$ cat config.mk
export PLATFORM = asap7
export DESIGN_NAME = move_rx
export DESIGN_NICKNAME = d
export VERILOG_FILES = /design/src/rtl/move_rx_pkg.sv /design/src/rtl/move_rx_samp_tick_gen.sv /design/src/rtl/move_rx.sv
export SDC_FILE = /design/constraint.sdc
export NUM_CORES = 1
export LEC_CHECK = 0
export ABC_AREA = 1
export BUFFER_PORTS_ARGS = -buffer_cell BUFx2_ASAP7_75t_R
export CORE_MARGIN = 3
export CORE_UTILIZATION = 60
export CORNER = TC
export CTS_CLUSTER_SIZE = 12
export DETAILED_ROUTE_END_ITERATION = 10
export GPL_TIMING_DRIVEN = 0
export PLACE_DENSITY = 0.8
export SLEW_MARGIN = 15
export SYNTH_ARGS = -nofsm -noshare
export SYNTH_HDL_FRONTEND = slang
export SYNTH_HIERARCHICAL = 1
export SYNTH_MINIMUM_KEEP_SIZE = 0
export SYNTH_SLANG_ARGS = --single-unit
$ cat constraint.sdc
# times in ps, capacitances in fF
create_clock -name clk_in -period 420 [get_ports clk_in]
set_input_delay 84 -clock clk_in [delete_from_list [all_inputs] [get_ports clk_in]]
set_output_delay 84 -clock clk_in [all_outputs]
set_load 5 [all_outputs]
$ cat src/rtl/move_rx_pkg.sv
// rtl/move_rx_pkg.sv - shared state encoding and default timing constants for move_rx
// MOVE_RX_PARITY_EN adds the PARITY state.
package move_rx_pkg;

  localparam int DEF_CLK_PER_SAMP  = 423;
  localparam int DEF_SAMP_PER_BIT  = 16;
  localparam int DEF_PKT_LEN       = 8;
  localparam int DEF_WAITING_COUNT = 65_000;

  typedef enum logic [2:0] {
    ST_HUNT,
    ST_IDLE,
    ST_START,
    ST_DATA,
`ifdef MOVE_RX_PARITY_EN
    ST_PARITY,
`endif
    ST_STOP
  } rx_state_t;

  // Width of a counter that runs 0..terminal-1, never narrower than one bit.
  function automatic int cnt_width(input int terminal);
    return (terminal > 1) ? $clog2(terminal) : 1;
  endfunction

endpackage

$ cat src/rtl/move_rx_samp_tick_gen.sv
// rtl/move_rx_samp_tick_gen.sv - rx synchronizer and oversample tick generator
module samp_tick_gen
  import move_rx_pkg::*;
#(
  parameter int CLK_PER_SAMP = DEF_CLK_PER_SAMP
) (
  input  logic clk_in,
  input  logic rst_in,
  input  logic rx,
  input  logic restart,
  output logic rx_sync,
  output logic tick
);

  localparam int CW = cnt_width(CLK_PER_SAMP);
  localparam logic [CW-1:0] TICK_LAST = CW'(CLK_PER_SAMP - 1);

  logic          rx_meta;
  logic [CW-1:0] div_cnt;

  // Flops reset high so a released reset looks like an idle line.
  always_ff @(posedge clk_in or posedge rst_in) begin
    if (rst_in) begin
      rx_meta <= 1'b1;
      rx_sync <= 1'b1;
    end else begin
      rx_meta <= rx;
      rx_sync <= rx_meta;
    end
  end

  always_ff @(posedge clk_in or posedge rst_in) begin
    if (rst_in) begin
      div_cnt <= '0;
    end else if (restart || div_cnt == TICK_LAST) begin
      div_cnt <= '0;
    end else begin
      div_cnt <= div_cnt + 1'b1;
    end
  end

  assign tick = (div_cnt == TICK_LAST);

endmodule

$ cat src/rtl/move_rx.sv
// rtl/move_rx.sv - oversampling async serial receiver with line-idle arming
// Define MOVE_RX_PARITY_EN to expect an even-parity bit before the stop bit.
module move_rx
  import move_rx_pkg::*;
#(
  parameter int CLK_PER_SAMP  = DEF_CLK_PER_SAMP,
  parameter int SAMP_PER_BIT  = DEF_SAMP_PER_BIT,
  parameter int PKT_LEN       = DEF_PKT_LEN,
  parameter int WAITING_COUNT = DEF_WAITING_COUNT
) (
  input  logic               clk_in,
  input  logic               rst_in,
  input  logic               rx,
  output logic               ready,
  output logic [PKT_LEN-1:0] data_out,
  output logic               frame_err
);

  localparam int SW = cnt_width(SAMP_PER_BIT);
  localparam int BW = cnt_width(PKT_LEN);
  localparam int HW = cnt_width(WAITING_COUNT);
  localparam logic [SW-1:0] HALF_LAST = SW'(SAMP_PER_BIT / 2 - 1);
  localparam logic [SW-1:0] SAMP_LAST = SW'(SAMP_PER_BIT - 1);
  localparam logic [BW-1:0] BIT_LAST  = BW'(PKT_LEN - 1);
  localparam logic [HW-1:0] HUNT_LAST = HW'(WAITING_COUNT - 1);

  rx_state_t          state, state_d;
  logic               rx_sync, tick, rx_prev;
  logic               restart, fall, bit_mid;
  logic               shift_en, load_out, err_set;
  logic [SW-1:0]      samp_cnt;
  logic [BW-1:0]      bit_cnt;
  logic [HW-1:0]      hunt_cnt;
  logic [PKT_LEN-1:0] shreg;

  samp_tick_gen #(.CLK_PER_SAMP(CLK_PER_SAMP)) u_tick (
    .clk_in  (clk_in),
    .rst_in  (rst_in),
    .rx      (rx),
    .restart (restart),
    .rx_sync (rx_sync),
    .tick    (tick)
  );

  assign fall    = rx_prev & ~rx_sync;
  assign bit_mid = tick && (samp_cnt == SAMP_LAST);

  always_ff @(posedge clk_in or posedge rst_in) begin
    if (rst_in) state <= ST_HUNT;
    else        state <= state_d;
  end

  always_comb begin
    state_d  = state;
    restart  = 1'b0;
    shift_en = 1'b0;
    load_out = 1'b0;
    err_set  = 1'b0;
    case (state)
      ST_HUNT: begin
        if (rx_sync && hunt_cnt == HUNT_LAST) state_d = ST_IDLE;
      end
      ST_IDLE: begin
        if (fall) begin
          restart = 1'b1;
          state_d = ST_START;
        end
      end
      ST_START: begin
        // A line back high at the start mid-point was only a glitch.
        if (tick && samp_cnt == HALF_LAST) state_d = rx_sync ? ST_IDLE : ST_DATA;
      end
      ST_DATA: begin
        if (bit_mid) begin
          shift_en = 1'b1;
`ifdef MOVE_RX_PARITY_EN
          if (bit_cnt == BIT_LAST) state_d = ST_PARITY;
`else
          if (bit_cnt == BIT_LAST) state_d = ST_STOP;
`endif
        end
      end
`ifdef MOVE_RX_PARITY_EN
      ST_PARITY: begin
        if (bit_mid) begin
          if (rx_sync != ^shreg) begin
            err_set = 1'b1;
            state_d = ST_HUNT;
          end else begin
            state_d = ST_STOP;
          end
        end
      end
`endif
      ST_STOP: begin
        // Leaving at the stop mid-point lets a back-to-back start edge be seen.
        if (bit_mid) begin
          if (rx_sync) begin
            load_out = 1'b1;
            state_d  = ST_IDLE;
          end else begin
            err_set = 1'b1;
            state_d = ST_HUNT;
          end
        end
      end
      default: state_d = ST_HUNT;
    endcase
  end

  always_ff @(posedge clk_in or posedge rst_in) begin
    if (rst_in) begin
      rx_prev  <= 1'b1;
      hunt_cnt <= '0;
      samp_cnt <= '0;
      bit_cnt  <= '0;
      shreg    <= '0;
      data_out <= '0;
      ready    <= 1'b0;
      frame_err <= 1'b0;
    end else begin
      rx_prev   <= rx_sync;
      ready     <= load_out;
      frame_err <= err_set;

      if (state == ST_HUNT && rx_sync && hunt_cnt != HUNT_LAST) hunt_cnt <= hunt_cnt + 1'b1;
      else                                                     hunt_cnt <= '0;

      // The start half-bit and each full bit both end with the count back at 0.
      if (restart) begin
        samp_cnt <= '0;
      end else if (tick) begin
        if (samp_cnt == SAMP_LAST || (state == ST_START && samp_cnt == HALF_LAST))
          samp_cnt <= '0;
        else
          samp_cnt <= samp_cnt + 1'b1;
      end

      if (restart) begin
        bit_cnt <= '0;
      end else if (shift_en) begin
        bit_cnt <= (bit_cnt == BIT_LAST) ? '0 : bit_cnt + 1'b1;
      end

      if (shift_en) shreg <= {rx_sync, shreg[PKT_LEN-1:1]};
      if (load_out) data_out <= shreg;
    end
  end

endmodule

==> out/results.ini, run 1 <==
[min_path]
hold_path_depth = 1
min_from = rx
hold_class = in2reg
hold_path_end = u_tick/rx_meta$_DFF_PP1_

[route]
avgViaCountPerCell = 5.80
drc = 0
wl_m3_um = 326
m4WireLength_um = 39
wl_um = 635
first_pass_iters = 4
drtAntennaViolNets = 0
via_count = 2645
first_iter_violations = 62
wl_m2_um = 261
wl_per_cell_um = 1.39

[clocking]
cts.path.max_buffers = 2
cts_setup_buffers = 0
postCtsHoldBufs = 0
path_clk_slew_ps = 52
cts_tree = done
cts_made_buffers = 5
ctsRootBufferMaster = BUFx2
htreeDepth = 2
clk_latency_ps = 62
numClockSinks = 56
cts_resized = 0

[setup_path]
end_kind = flip-flop
rr_startpoint = u_tick/div_cnt[6]$_DFF_PP0_
crit_arrival_ps = 411
cp_max_fo = 10
reg2reg_slack_ps = 57
worst-path-buf-inv = 3
crit_path_max_incr_delay_ps = 81
worstRegToRegCells = 11
crit_type = reg2reg
critical-path-top-delay-family = simple AND/OR/NAND/NOR gates
slowest_stage = DFFASRHQNx1
cp_common_cell = NOR2x1
regToRegEndpoint = data_out[0]$_DFFE_PP0P_
path_cells = INVx1 -> NOR2x1 -> NAND3x1 -> NOR2x1 -> INVx2 -> NOR2x1 -> NAND2x2 -> NOR2x2 -> BUFx6f -> NAND2x1 -> OA21x2
cp.required_ps = 467
worstSetupStartpointType = flip-flop

[timing]
whs_ps = 13.8
relSlewSlack = 0.642
rsz0062_at_grt = false
final_max_slew_viol_count = 0
finClkSkew_ps = 7.68
setup_violations = 0
setup_ws_ps = 56.6
max_freq_ghz = 2.75
fin_tns_setup_ps = 0
timing.final.hold_violations = 0
finalCriticalPeriod_ps = 363
fin_crit_sh = 0.865
tightestPinTransition_ps = 115

[placement]
hpwl_um = 497
dp_slack_ps = 65.6
dp.cells = 448
place_congestion = 0.519
portBuffers = 12
dpl-instance-area_um2 = 52.0

[floorplanning]
die-width_um = 14.8
core_area_um2 = 73.2
pin_count = 13
dieArea_um2 = 219
initial_core_util = 0.637
rows = 31
dieHeight_um = 14.8

[final_layout]
seq_area_um2 = 21.2
nNetsFinal = 396
finalNonFillerCells = 456
synthToLayoutAreaGrowth_pct = 12.9
n_fill_cell = 366
antennaDiodeCount = 0
drive_gt1_frac = 0.239
multi_input_area_um2 = 22.1
stdcell_area_um2 = 52.6

[power_and_ir_drop]
cellPowerDensity_nw_per_um2 = 3330
combPwrFrac = 0.085
ir_drop_mv = 1.30
p_sw_frac = 0.362
p_seq_frac = 0.524
power_leakage_nw = 38.5
intPower_mw = 0.112
power_frac_clock = 0.392
switching_power_mw = 0.0636

[global_route]
track_usage = 0.0381
grt_pass1_vias = 2588
grt_pass1_wl_um = 1140
grt_max_degree = 28
gr-total-overflow = 0

[logic_synthesis]
async_reset_ff_frac = 1.00
synth.distinct_cells = 31
syn_area_um2 = 46.6
ys_seq_area_frac = 0.455
synth_top_area_cell = DFFASRHQNx1
avgSynthCellArea_um2 = 0.146
syn_inst = 319
synthTopCellsByArea = DFFASRHQNx1 46%, NOR2x1 8.8%, NAND2x1 4.9%
yosys_most_used_dff = DFFASRHQNx1
ys_seq_elements = 56
ys_warn_count = 33
synth.top_cell.area_share = 0.455
synth_most_common_cell = DFFASRHQNx1
netlist_top_cells_count = 56 x DFFASRHQNx1, 48 x INVx1, 47 x NOR2x1

[status]
status = completed

[job]
maxCapViolCount = 0

-- per-layer routing --
metal	global-route usage	vias up	part of all wire
M7	0	-	0
M6	0	0	0
M5	0.00777	0	0.013
M4	0.0116	9	0.061
M3	0.0779	83	0.51
M2	0.0866	1487	0.41
M1	-	1066	-
-- worst max-delay path by stage --
stage | startpoint | endpoint | slack, ps | cells past startpoint
CTS | u_tick/div_cnt[6]$_DFF_PP0_ | data_out[0]$_DFFE_PP0P_ | 56 | 11
global placement | u_tick/div_cnt[6]$_DFF_PP0_ | data_out[0]$_DFFE_PP0P_ | 68 | 11
global route | u_tick/div_cnt[6]$_DFF_PP0_ | data_out[0]$_DFFE_PP0P_ | 39 | 11
finish | u_tick/div_cnt[6]$_DFF_PP0_ | data_out[0]$_DFFE_PP0P_ | 57 | 11
floorplan | u_tick/div_cnt[6]$_DFF_PP0_ | data_out[0]$_DFFE_PP0P_ | 89 | 11
detailed placement | u_tick/div_cnt[6]$_DFF_PP0_ | data_out[0]$_DFFE_PP0P_ | 66 | 11
-- registers in the layout, indices dropped and copies added (netlist names) --
| signal | flops |
|---|---|
| hunt_cnt | 16 |
| u_tick/div_cnt | 9 |
| data_out | 8 |
| shreg | 8 |
| samp_cnt | 4 |
| bit_cnt | 3 |
| state | 3 |
| frame_err | 1 |
| ready | 1 |
| rx_prev | 1 |
| u_tick/rx_meta | 1 |
| u_tick/rx_sync | 1 |
-- kinds of logic (layout without fill, tap and decap cells) --
group                  count (synthesis)  count (layout)  share of synthesized area
AND/OR/NAND/NOR                      140             140                      0.317
buffers and inverters                 59              80                     0.0688
flip-flops                            56              56                      0.455
AO/OA/AOI/OAI                         47              47                      0.105
XOR/XNOR                              15              15                     0.0516
other                                  2              56                    0.00188
-- power groups by stage --
stage | logic (mW) | clock network, mW | registers, mW
after CTS | 0.0148 | 0.0707 | 0.0919
after floorplan | 0.0123 | 0 | 0.0955
after global routing | 0.0160 | 0.0756 | 0.0920
after global placement | 0.0136 | 0 | 0.0956
final | 0.0148 | 0.0687 | 0.0919
after detailed placement | 0.0147 | 0 | 0.0956
-- layout make-up --
cell class,count,area share
Buffer,4,0.0127
Multi-Input combinational cell,202,0.420
Inverter,55,0.0485
Clock buffer,5,0.00693
Tap cell,62,0.0343
Tie cell,56,0.0465
Sequential cell,56,0.403
Timing Repair Buffer,13,0.0227
Clock inverter,3,0.00526
-- metrics by stage --
step,util,total power [mW]
4_1_cts,0.719,0.177
3_3_place_gp,0.705,0.109
3_5_place_dp,0.710,0.110
5_1_grt,0.719,0.184
2_1_floorplan,-,0.108
6_report,0.719,0.175
-- layout by cell type (no fill, tap or decap), types with 11 or more instances in the layout --
cell type / instances
DFFASRHQNx1: 56
TIEHIx1: 56
INVx1: 47
NOR2x1: 47
NAND2x1: 26
AO21x1: 17
BUFx2: 17
AND2x2: 16
OAI21x1: 14
XOR2x2: 11
Note: power is estimated with default switching activity, not from simulation.
==> run 2, diff against run 1 <==
ABC_AREA = unset   (was 1)
PLACE_DENSITY = 0.76   (was 0.8)
==> run 2 against run 1 <==
Net effect:
- core utilization grew 2.2 points
- largest power group unchanged
- hold slack improved by 2.4 ps
- worst setup slack worse by 25 ps
- first-iteration DRC count up 79%
- combinational power shrank 19%
- clock power is 27% higher
- design area fell by 15%
- critical endpoint is now bit_cnt[1]$_DFFE_PP0P_
==> out/results.ini, run 2 <==
[status]
status = completed

[timing]
finClkSkew_ps = 6.32
finalCriticalPeriod_ps = 388
max_freq_ghz = 2.58
rsz0062_at_grt = false
setup_violations = 0
final_max_slew_viol_count = 0
whs_ps = 16.3
relSlewSlack = 0.704
timing.final.hold_violations = 0
tightestPinTransition_ps = 94.7
fin_tns_setup_ps = 0
fin_crit_sh = 0.924

[setup_path]
crit_type = reg2reg
crit_arrival_ps = 430
slowest_stage = DFFASRHQNx1
critical-path-top-delay-family = simple AND/OR/NAND/NOR gates
worstSetupStartpointType = flip-flop
worst-path-buf-inv = 2
cp_max_fo = 10
end_kind = flip-flop
reg2reg_slack_ps = 32
cp.required_ps = 462
path_cells = NOR2x1 -> AND5x1 -> AND2x2 -> INVx1 -> OR5x1 -> OR2x2 -> BUFx2 -> OAI21x1 -> AND3x1
crit_path_max_incr_delay_ps = 86

[logic_synthesis]
ys_seq_area_frac = 0.550
synth_compound_area_frac = 0.0971
ys_seq_elements = 56
syn_area_um2 = 38.6
synth_most_common_cell = DFFASRHQNx1
synth_comb_area_leader = simple AND/OR/NAND/NOR gates
ys_warn_count = 33
synth_xor_area_frac = 0.0382
syn_inst = 250
synthAdderAreaFrac = 0
synth_top_area_cell = DFFASRHQNx1
synth.top_cell.area_share = 0.550
async_reset_ff_frac = 1.00
synthSimpleGateAreaFrac = 0.268
yosys_most_used_dff = DFFASRHQNx1
avgSynthCellArea_um2 = 0.154
synthTopCellsByArea = DFFASRHQNx1 55%, AND3x1 6.1%, NAND2x1 5.7%
netlist_top_cells_count = 56 x DFFASRHQNx1, 29 x INVx1, 27 x AND3x1
synth.distinct_cells = 25

[final_layout]
drive_gt1_frac = 0.233
top_regs = hunt_cnt x16, u_tick/div_cnt x9
largest_register = hunt_cnt
utilization = 0.741
final_cell_mix = 56 x DFFASRHQNx1, 56 x TIEHIx1, 28 x INVx1
nNetsFinal = 328
antennaDiodeCount = 0
largest_reg_flops = 16
synthToLayoutAreaGrowth_pct = 16.1

[clocking]
cts_resized = 0
cts_tree = done
htreeDepth = 2
cts.path.max_buffers = 2
cts_made_buffers = 5
ctsRootBufferMaster = BUFx2
path_clk_slew_ps = 48
numClockSinks = 56
cts_setup_buffers = 0
clk_latency_ps = 59
postCtsHoldBufs = 0

[placement]
portBuffers = 12
place_congestion = 0.522
hpwl_um = 431

[route]
wl_per_cell_um = 1.47
avgViaCountPerCell = 6.04
drtAntennaViolNets = 0
first_iter_violations = 111
first_pass_iters = 3
via_count = 2307
drc = 0
wl_m3_um = 283
wl_m2_um = 232
wl_um = 560
m4WireLength_um = 37

[floorplanning]
initial_core_util = 0.639
pin_count = 13
dieHeight_um = 14.0
die-width_um = 14.0
core_area_um2 = 60.4
dieArea_um2 = 197
rows = 28

[power_and_ir_drop]
p_sw_frac = 0.298
combPwrFrac = 0.063
switching_power_mw = 0.0569
p_seq_frac = 0.481
ir_drop_mv = 1.83
power_frac_clock = 0.456
cellPowerDensity_nw_per_um2 = 4270
power_leakage_nw = 32.9
intPower_mw = 0.134

[global_route]
track_usage = 0.0362
grt_max_degree = 20
grt_pass1_vias = 2168
grt_pass1_wl_um = 969
gr-total-overflow = 0

[job]
maxCapViolCount = 0

[min_path]
hold_class = in2reg

-- run 2: changes by cell type in the layout (fill, tap and decap cells not counted), moves of 10 or more --
| cell | change |
|---|---|
| NOR2x1 | -39 |
| INVx1 | -19 |
| AND3x1 | +18 |
| AO21x1 | -13 |
| NAND3x1 | -10 |
| NOR2x2 | -10 |
-- run 2: path summary, 6_finish.rpt --
check                                            start  cells past startpoint                        to
setup reg to reg           u_tick/div_cnt[1]$_DFF_PP0_                      9    bit_cnt[1]$_DFFE_PP0P_
min in group asynchronous                       rst_in                      2     hunt_cnt[5]$_DFF_PP0_
setup / recovery           u_tick/div_cnt[1]$_DFF_PP0_                      9    bit_cnt[1]$_DFFE_PP0P_
max in group asynchronous                       rst_in                      4       frame_err$_DFF_PP0_
hold reg to reg               u_tick/rx_sync$_DFF_PP1_                      1         rx_prev$_DFF_PP1_
hold / removal                                      rx                      1  u_tick/rx_meta$_DFF_PP1_
-- run 2: kinds of logic after synthesis --
logic type,count (synthesis)
simple gates,114
xor+xnor,9
other cells,2
compound gates,34
flops,56
buf+inv,35
-- run 2: power by group through the flow --
stage / Combinational (mW) / Sequential (mW) / Clock [mW]
5_1_grt: 0.0131 / 0.0920 / 0.0917
4_1_cts: 0.0119 / 0.0920 / 0.0877
3_5_place_dp: 0.0119 / 0.0956 / 0
3_3_place_gp: 0.0106 / 0.0956 / 0
6_report: 0.0120 / 0.0920 / 0.0872
2_1_floorplan: 0.00943 / 0.0955 / 0
-- run 2: routing by layer --
metal | vias to the layer above | GRT usage | share of wire
M1 | 909 | - | -
M2 | 1310 | 0.0810 | 0.41
M3 | 82 | 0.0728 | 0.51
M4 | 6 | 0.0135 | 0.066
M5 | 0 | 0.00797 | 0.011
M6 | 0 | 0 | 0
M7 | - | 0 | 0
-- run 2: through the flow --
stage	area [um2]	power, mW	setup WS, ps	instances
CTS	44.8	0.192	30.9	382
detailed placement	43.8	0.108	38.6	374
finish	44.8	0.191	32.0	382
global route	44.8	0.197	19.3	382
floorplan	40.9	0.105	57.0	304
global placement	43.4	0.106	41.8	372
-- run 2: cell type report --
type | count | area [um2]
plain buffers | 6 | 0.437
repair buffers | 14 | 1.25
well taps | 56 | 1.63
multi-input cells | 157 | 15.6
fillers | 317 | 15.6
tie cells | 56 | 2.45
flip-flops and latches | 56 | 21.2
inverters | 29 | 1.28
clock buffers | 8 | 0.948
==> run 3, diff against run 2 <==
CORE_UTILIZATION = 61   (was 60)
PLACE_DENSITY = 0.77   (was 0.76)
SYNTH_HIERARCHICAL = unset   (was 1)
SYNTH_MINIMUM_KEEP_SIZE = unset   (was 0)
==> run 3 against run 2 <==
Net effect:
- register-to-register slack better by 74 ps
- critical path depth down 4
- highest routed layer unchanged
- first-iteration DRC count down 57%
- synthesized area up 1.0%
- die area down 0.36%
- routed wire length up 4.5%
- critical endpoint is now hunt_cnt[14]$_DFF_PP0_
- global-route usage up 0.14 points
==> out/results.ini, run 3 <==
[global_route]
grt_pass1_vias = 2178
track_usage = 0.0376
grt_pass1_wl_um = 987
grt_max_degree = 29
gr-total-overflow = 0

[power_and_ir_drop]
switching_power_mw = 0.0577
power_leakage_nw = 33.6
ir_drop_mv = 1.37
combPwrFrac = 0.068
p_seq_frac = 0.524
p_sw_frac = 0.328
cellPowerDensity_nw_per_um2 = 3890
intPower_mw = 0.118
power.total_mw = 0.176
power_frac_clock = 0.408

[clocking]
ctsRootBufferMaster = BUFx2
cts.path.max_buffers = 2
path_clk_slew_ps = 47
cts_setup_buffers = 0
postCtsHoldBufs = 0
htreeDepth = 2
cts_resized = 0
cts_made_buffers = 5
cts_tree = done
numClockSinks = 56
clk_latency_ps = 59

[timing]
final_max_slew_viol_count = 0
tightestPinTransition_ps = 106
relSlewSlack = 0.669
setup_violations = 0
whs_ps = 16.2
setup_ws_ps = 106
finalCriticalPeriod_ps = 314
finClkSkew_ps = 6.35
rsz0062_at_grt = false
fin_tns_setup_ps = 0
timing.final.hold_violations = 0
fin_crit_sh = 0.747
max_freq_ghz = 3.19

[final_layout]
largest_register = hunt_cnt
drive_gt1_frac = 0.251
antennaDiodeCount = 0
finalNonFillerCells = 383
largest_reg_flops = 16
multi_input_area_um2 = 15.9
final_cell_mix = 56 x DFFASRHQNx1, 56 x TIEHIx1, 28 x INVx1
nNetsFinal = 329
synthToLayoutAreaGrowth_pct = 15.9
top_regs = hunt_cnt x16, u_tick.div_cnt x9
utilization = 0.753
n_fill_cell = 292
stdcell_area_um2 = 45.2
seq_area_um2 = 21.2

[logic_synthesis]
ys_warn_count = 1
netlist_top_cells_count = 56 x DFFASRHQNx1, 29 x INVx1, 26 x AND3x1
synth.top_cell.area_share = 0.545
syn_inst = 250
synthSimpleGateAreaFrac = 0.270
synth_compound_area_frac = 0.0935
yosys_most_used_dff = DFFASRHQNx1
synthAdderAreaFrac = 0
synth_comb_area_leader = simple AND/OR/NAND/NOR gates
synthTopCellsByArea = DFFASRHQNx1 54%, AND3x1 5.8%, NAND2x1 5.4%
async_reset_ff_frac = 1.00
syn_area_um2 = 39.0
synth.distinct_cells = 28
synth_xor_area_frac = 0.0453
ys_seq_area_frac = 0.545
avgSynthCellArea_um2 = 0.156
synth_top_area_cell = DFFASRHQNx1
ys_seq_elements = 56
synth_most_common_cell = DFFASRHQNx1

[min_path]
hold_path_depth = 1
hold_class = in2reg

[floorplanning]
initial_core_util = 0.649
rows = 28
dieArea_um2 = 196
core_area_um2 = 60.0
dieHeight_um = 14.0
pin_count = 13
die-width_um = 14.0

[route]
avgViaCountPerCell = 6.15
drc = 0
drtAntennaViolNets = 0
via_count = 2355
wl_m3_um = 313
wl_per_cell_um = 1.53
wl_um = 585
first_pass_iters = 4
m4WireLength_um = 43
wl_m2_um = 218
first_iter_violations = 48

[setup_path]
crit_arrival_ps = 358
worstSetupStartpointType = flip-flop
end_kind = flip-flop
cp.required_ps = 464
cp_max_fo = 6
crit_type = reg2reg
worstRegToRegCells = 5

[placement]
dp_slack_ps = 115
hpwl_um = 450
dp.cells = 375
portBuffers = 12
dpl-instance-area_um2 = 44.5
place_congestion = 0.523

[status]
status = completed

[job]
maxCapViolCount = 0

## run 3: cell types whose count changed after synthesis, moves of 3 or more
| cell | delta |
|---|---|
| AND2x2 | +3 |
| AND4x1 | +3 |
| AND5x1 | +3 |
| NOR2x1 | -6 |
| OAI21x1 | -3 |
| XNOR2x2 | +3 |
## run 3: area by class of cell
cell class | count | area share
Inverter | 29 | 0.0284
Tie cell | 56 | 0.0542
Clock inverter | 1 | 0.00194
Timing Repair Buffer | 14 | 0.0323
Tap cell | 56 | 0.0361
Buffer | 6 | 0.0110
Clock buffer | 7 | 0.0136
Sequential cell | 56 | 0.470
Multi-Input combinational cell | 158 | 0.353
## run 3: critical path: stages (launching register included)
cell and delay, ps:
DFFASRHQNx1 81, OR5x1 66, OR4x1 60, OR4x1 49, NAND2x1 13, OA211x2 28
## run 3: routing by layer
layer  part of all wire  track usage
M2                 0.37       0.0804
M4                0.074       0.0109
M3                 0.54       0.0791
M7                    0            0
M6                    0            0
M5                0.017       0.0114
## run 3: logic make-up (layout without fill, tap and decap cells)
| kind of cell | count (synthesis) | in the layout |
|---|---|---|
| buffers and inverters | 35 | 57 |
| flip-flops | 56 | 56 |
| XOR/XNOR | 11 | 11 |
| AND/OR/NAND/NOR | 114 | 114 |
| AO/OA/AOI/OAI | 33 | 33 |
| other | 1 | 56 |
## run 3: worst paths after layout
path | to | startpoint | slack, ps
max in group asynchronous | u_tick.rx_sync$_DFF_PP1_ | rst_in | 300
max reg2reg | hunt_cnt[14]$_DFF_PP0_ | hunt_cnt[1]$_DFF_PP0_ | 106
max | hunt_cnt[14]$_DFF_PP0_ | hunt_cnt[1]$_DFF_PP0_ | 106
min reg2reg | u_tick.rx_sync$_DFF_PP1_ | u_tick.rx_meta$_DFF_PP1_ | 47
min | u_tick.rx_meta$_DFF_PP1_ | rx | 16
min in group asynchronous | data_out[1]$_DFFE_PP0P_ | rst_in | 22
## run 3: power groups by stage
stage	combinational, mW	sequential, mW	clock (mW)
6_report	0.0119	0.0921	0.0718
5_1_grt	0.0129	0.0922	0.0760
4_1_cts	0.0118	0.0921	0.0724
3_5_place_dp	0.0118	0.0958	0
3_3_place_gp	0.00993	0.0958	0
2_1_floorplan	0.00887	0.0957	0
